### config.mk
export PLATFORM = asap7
export DESIGN_NAME = csa_accumulator
export DESIGN_NICKNAME = d
export VERILOG_FILES = /design/src/rtl/csa_accumulator.sv
export SDC_FILE = /design/constraint.sdc
export NUM_CORES = 1
export LEC_CHECK = 0
export BUFFER_PORTS_ARGS = -buffer_cell BUFx3_ASAP7_75t_R
export CELL_PAD_IN_SITES_DETAIL_PLACEMENT = 0
export CELL_PAD_IN_SITES_GLOBAL_PLACEMENT = 1
export CORE_MARGIN = 1.5
export CORE_UTILIZATION = 43
export CORNER = WC
export DETAILED_ROUTE_END_ITERATION = 10
export GPL_ROUTABILITY_DRIVEN = 0
export PLACE_DENSITY = 0.9
export SLEW_MARGIN = 20
export SYNTH_ARGS = -nofsm -noshare
export SYNTH_HDL_FRONTEND = slang
export SYNTH_SLANG_ARGS = --single-unit
export TNS_END_PERCENT = 50
### constraint.sdc
# times in ps, capacitances in fF
create_clock -name clk -period 400 [get_ports clk]
set_input_delay 20 -clock clk [delete_from_list [all_inputs] [get_ports clk]]
set_output_delay 20 -clock clk [all_outputs]
set_load 0.5 [all_outputs]
### src/rtl/csa_accumulator.sv
// rtl/csa_accumulator.sv - frame accumulator with a carry-save running sum and a one-cycle resolve stage
// Beats are folded into S/C with 3:2 compression; a single adder resolves S+C once per frame.
module csa_accumulator #(
  parameter int IN_WIDTH  = 8,
  parameter int ACC_WIDTH = 12,
  parameter int CNT_WIDTH = 4
) (
  input  logic                 clk,
  input  logic                 rst,
  input  logic                 in_valid,
  output logic                 in_ready,
  input  logic [IN_WIDTH-1:0]  in_data,
  input  logic                 in_last,
  output logic                 out_valid,
  input  logic                 out_ready,
  output logic [ACC_WIDTH-1:0] out_sum,
  output logic                 out_overflow,
  output logic [CNT_WIDTH-1:0] out_count
);

  localparam logic [1:0] ST_ACCUM   = 2'd0;
  localparam logic [1:0] ST_RESOLVE = 2'd1;
  localparam logic [1:0] ST_OUTPUT  = 2'd2;

  logic [1:0]           state_q, state_d;
  logic [ACC_WIDTH-1:0] s_q, s_d;
  logic [ACC_WIDTH-1:0] c_q, c_d;
  logic                 sticky_q, sticky_d;
  logic [CNT_WIDTH-1:0] cnt_q, cnt_d;
  logic [ACC_WIDTH-1:0] out_sum_q, out_sum_d;
  logic                 out_ovf_q, out_ovf_d;
  logic [CNT_WIDTH-1:0] out_cnt_q, out_cnt_d;

  logic [ACC_WIDTH-1:0] operand;
  logic [ACC_WIDTH-1:0] col_sum;
  logic [ACC_WIDTH-1:0] col_carry;
  logic [ACC_WIDTH:0]   resolved;
  logic                 accept;
  logic                 release_out;

  assign in_ready    = (state_q == ST_ACCUM) && !rst;
  assign accept      = in_valid && in_ready;
  assign out_valid   = (state_q == ST_OUTPUT) && !rst;
  assign release_out = out_valid && out_ready;

  // Result registers are masked during reset so nothing stale leaks out before the first edge.
  assign out_sum      = rst ? '0   : out_sum_q;
  assign out_overflow = rst ? 1'b0 : out_ovf_q;
  assign out_count    = rst ? '0   : out_cnt_q;

  always_comb begin
    operand                = '0;
    operand[IN_WIDTH-1:0]  = in_data;
    col_sum                = s_q ^ c_q ^ operand;
    col_carry              = (s_q & c_q) | (s_q & operand) | (c_q & operand);
    resolved               = {1'b0, s_q} + {1'b0, c_q};
  end

  always_comb begin
    state_d   = state_q;
    s_d       = s_q;
    c_d       = c_q;
    sticky_d  = sticky_q;
    cnt_d     = cnt_q;
    out_sum_d = out_sum_q;
    out_ovf_d = out_ovf_q;
    out_cnt_d = out_cnt_q;
    case (state_q)
      ST_ACCUM: begin
        if (accept) begin
          s_d = col_sum;
          // Top-column carry has no home in C; it is a guaranteed 2^ACC_WIDTH contribution.
          c_d      = col_carry << 1;
          sticky_d = sticky_q | col_carry[ACC_WIDTH-1];
          if (cnt_q != '1) begin
            cnt_d = cnt_q + CNT_WIDTH'(1);
          end
          if (in_last) begin
            state_d = ST_RESOLVE;
          end
        end
      end
      ST_RESOLVE: begin
        out_sum_d = resolved[ACC_WIDTH-1:0];
        out_ovf_d = sticky_q | resolved[ACC_WIDTH];
        out_cnt_d = cnt_q;
        state_d   = ST_OUTPUT;
      end
      ST_OUTPUT: begin
        if (release_out) begin
          state_d  = ST_ACCUM;
          s_d      = '0;
          c_d      = '0;
          sticky_d = 1'b0;
          cnt_d    = '0;
        end
      end
      default: begin
        state_d  = ST_ACCUM;
        s_d      = '0;
        c_d      = '0;
        sticky_d = 1'b0;
        cnt_d    = '0;
      end
    endcase
  end

  always_ff @(posedge clk) begin
    if (rst) begin
      state_q   <= ST_ACCUM;
      s_q       <= '0;
      c_q       <= '0;
      sticky_q  <= 1'b0;
      cnt_q     <= '0;
      out_sum_q <= '0;
      out_ovf_q <= 1'b0;
      out_cnt_q <= '0;
    end else begin
      state_q   <= state_d;
      s_q       <= s_d;
      c_q       <= c_d;
      sticky_q  <= sticky_d;
      cnt_q     <= cnt_d;
      out_sum_q <= out_sum_d;
      out_ovf_q <= out_ovf_d;
      out_cnt_q <= out_cnt_d;
    end
  end

endmodule

==> metrics.md <==
| Metric | Value |
|---|---|
| Global-route wire length before repair | between 1 and 1.5 mm |
| Min-delay worst type | input port to flip-flop |
| Vias in the first global route | roughly 2700 |
| CP max stage cell | DFFHQNx1 |
| Setup violations, final | 5 |
| Worst R2R Path Depth | 8 |
| Post-synthesis sequential area ratio | roughly a third |
| RSZ-0062 raised after global routing | yes |
| Die W | 12.7 um |
| Syn avg cell area | roughly 0.14 um2 |
| Finished layout cell area | between 40 and 50 um2 |
| WP buf/inv | 1 |
| Worst Path Max Fanout | 3 |
| Nets | roughly 390 |
| Worst-margin pin slew | roughly 150 ps |
| DRC violations left | 0 |
| Core area | roughly 90 um2 |
| Most common cell after layout, fill and taps aside | BUFx2 |
| Grt ovf | 0 |
| Die ar. | ~160 um2 |
| Outcome | finished, violations left |
| P&R area growth vs syn | 20.8% |
| Starting density of the core | between 40 and 50% |
| Most frequent cells in the layout | 70 x BUFx2, 47 x DFFHQNx1, 35 x BUFx3 |
| Crit path cell chain | INVx2 -> FAx1 -> MAJx2 -> MAJx2 -> OAI21x1 -> AO21x1 -> XNOR2x2 -> OA22x2 |
| Via count | roughly 2900 |
| Critical path's most frequent cell | MAJx2 |
| Placed inst area | about 46 um2 |
| Tmin final | 413 ps |
| Routed wire length per instance | 1.68 um |
| Clock Latency Late Sink | between 80 and 90 ps |
| P per Cell Area | 5400 nW/um2 |
| Reg2Reg Setup Slack | -13 ps |
| Data arrival, critical path | just under 500 ps |
| Crit path max-delay family | adder cells |
| TritonCTS clock tree | built |
| Die Y-Extent | around 13 um |
| Slowest stage delay, CP | around 100 ps |
| Max Clk Rate | 2420 MHz |
| I/O Pins | 32 |
| Cell area after synthesis | between 40 and 50 um2 |
| Synth Flop Type | DFFHQNx1 |
| Antenna Nets Post-Route | 0 |
| Post-synth cell types | 36 |
| Max-slew headroom | a little over half |
| GRT Overall Usage | under 10% |
| Synth warnings | 1 |
| CP Launch Type | flip-flop |
| Clk slew on worst S/H paths | ~68 ps |
| Routed WL | 755 um |
| Post-Syn Nets | 311 |
| Drt first-iter violations | between 40 and 50 |
| Max-cap violations | 0 |
| Slew Viols, Final | 0 |
| H-tree Lvls | 2 |
| Asr flop ratio synth | 0% |
| Clk sink count | between 40 and 50 |
| Mapped Cells | 297 |
| Port Buffers | 31 |
| Critical hold path startpoint | in_data[3] |
| Row cnt | 35 |
| Maximum vdd ir drop | around 1.9 mV |
| Hold path depth | 5 |
| R2r startpoint | c_q[2] |
| Diodes inserted | 0 |
| Largest net degree at the start of global routing | 19 |
| HPWL after detailed placement | 556 um |
| Root Driver | BUFx2 |
| Ratio of cells with drive above 1 in the final layout | a little under three fifths |
| Fin crit share | 103% |
| Data required time of the worst path | about 480 ps |
| Hold Vio Cnt, Final | 0 |
| Final worst clock skew | approximately 9.9 ps |
| Fillers | a little under 500 |
| WHS Endpoint | c_q[4] |
| Leak | approximately 660 nW |
| Violated checks | setup timing |
| Hold_ws | 11.8 ps |
| CTS buffer count | 5 |
| CP endpoint kind | flip-flop |
| DR pass1 iterations | 4 |
| Critical R2R Capture | out_sum_q[11] |
| Vias per inst | 6.36 |
| Setup CP Type | flip-flop to flip-flop |
| Clock buffer depth | 2 |
| Final worst slack | -12.5 ps |
| Synth Register Bits | 47 |
[stage by stage]
| step | utilization [%] | power (mW) | TNS, ps | std cells | setup WS, ps |
|---|---|---|---|---|---|
| CTS | 52.7 | 0.260 | -39.4 | 440 | -15.4 |
| finish | 53.4 | 0.262 | -33.1 | 449 | -12.5 |
| global placement | 50.5 | 0.213 | -5.46 | 413 | -4.23 |
| floorplan | - | 0.200 | -56.0 | 297 | -33.1 |
| global route | 53.4 | 0.270 | -108 | 449 | -25.1 |
| detailed placement | 50.5 | 0.213 | -18.3 | 413 | -9.65 |
[timing repair]
action                                 4_1_cts  5_1_grt
hold buffers                                16        1
setup buffers                                4        8
gates cloned                                 0        0
pin swaps                                    3        9
setup endpoints to repair                    6       18
endpoints found under the hold margin       19        1
resized for setup                            2        1
[layer usage]
metal	part of all wire, %	track usage [%]	routed length, um	up-vias
M1	-	-	-	1163
M2	39	12.4	294	1543
M3	50	11.5	375	127
M4	8.2	1.56	62	24
M5	2.9	1.83	22	0
M6	0	0	0	0
M7	0	0	0	-
[tightest hold or removal path: stages]
cell and delay, ps:
BUFx2 23, BUFx3 27, INVx1 13, MAJx2 34, OAI22x1 12
[final cells by class]
cell class / count / area [um2] / area share, %
multi-input cells: 198 / 23.0 / 47.3
flip-flops and latches: 47 / 13.7 / 28.2
repair buffers: 102 / 8.16 / 16.8
well taps: 70 / 2.04 / 4.21
inverters: 25 / 1.14 / 2.34
clock buffers: 6 / 0.437 / 0.901
clock inverters: 1 / 0.0729 / 0.150
[power breakdown]
part           switching (mW)  internal [mW]
logic                  0.0385         0.0459
registers             0.00694          0.123
clock network          0.0340         0.0129
[sequential cells by signal (all words and copies together) (netlist names)]
register	flops
out_sum_q	12
s_q	12
c_q	11
cnt_q	4
out_cnt_q	4
state_q	2
out_ovf_q	1
sticky_q	1
[worst max-delay path by stage]
stage / from / end / slack [ps] / cells past startpoint
finish: c_q[2] / out_sum_q[11] / -13 / 8
CTS: c_q[2] / out_sum_q[11] / -15 / 8
global placement: s_q[1] / out_sum_q[8] / -4 / 7
detailed placement: s_q[1] / out_sum_q[8] / -10 / 7
floorplan: s_q[1] / out_sum_q[11] / -33 / 8
global route: c_q[2] / out_sum_q[11] / -25 / 8
[Yosys cell counts (all sizes together) (8+ instances only)]
master / number / area (um2)
XOR2: 11 / 1.78
OAI22: 8 / 1.17
MAJ: 11 / 1.44
OR3: 11 / 0.962
AO21: 12 / 1.05
OA21: 25 / 2.55
AND2: 8 / 0.758
XNOR2: 16 / 2.62
OAI21: 8 / 0.933
OA22: 18 / 2.62
NOR2: 28 / 2.45
NAND2: 8 / 0.758
BUF: 27 / 2.36
DFFHQN: 47 / 13.7
INV: 25 / 1.12
[cells by family after synthesis]
family | synth area share, %
xor gates and xnor gates | 11.0
AOI/OAI and AO/OA | 26.2
adders and majority gates | 4.10
DFF | 34.1
buffers and inverters | 8.68
and+or+nand+nor | 15.9
No activity file was read; power rests on OpenSTA's default activity.
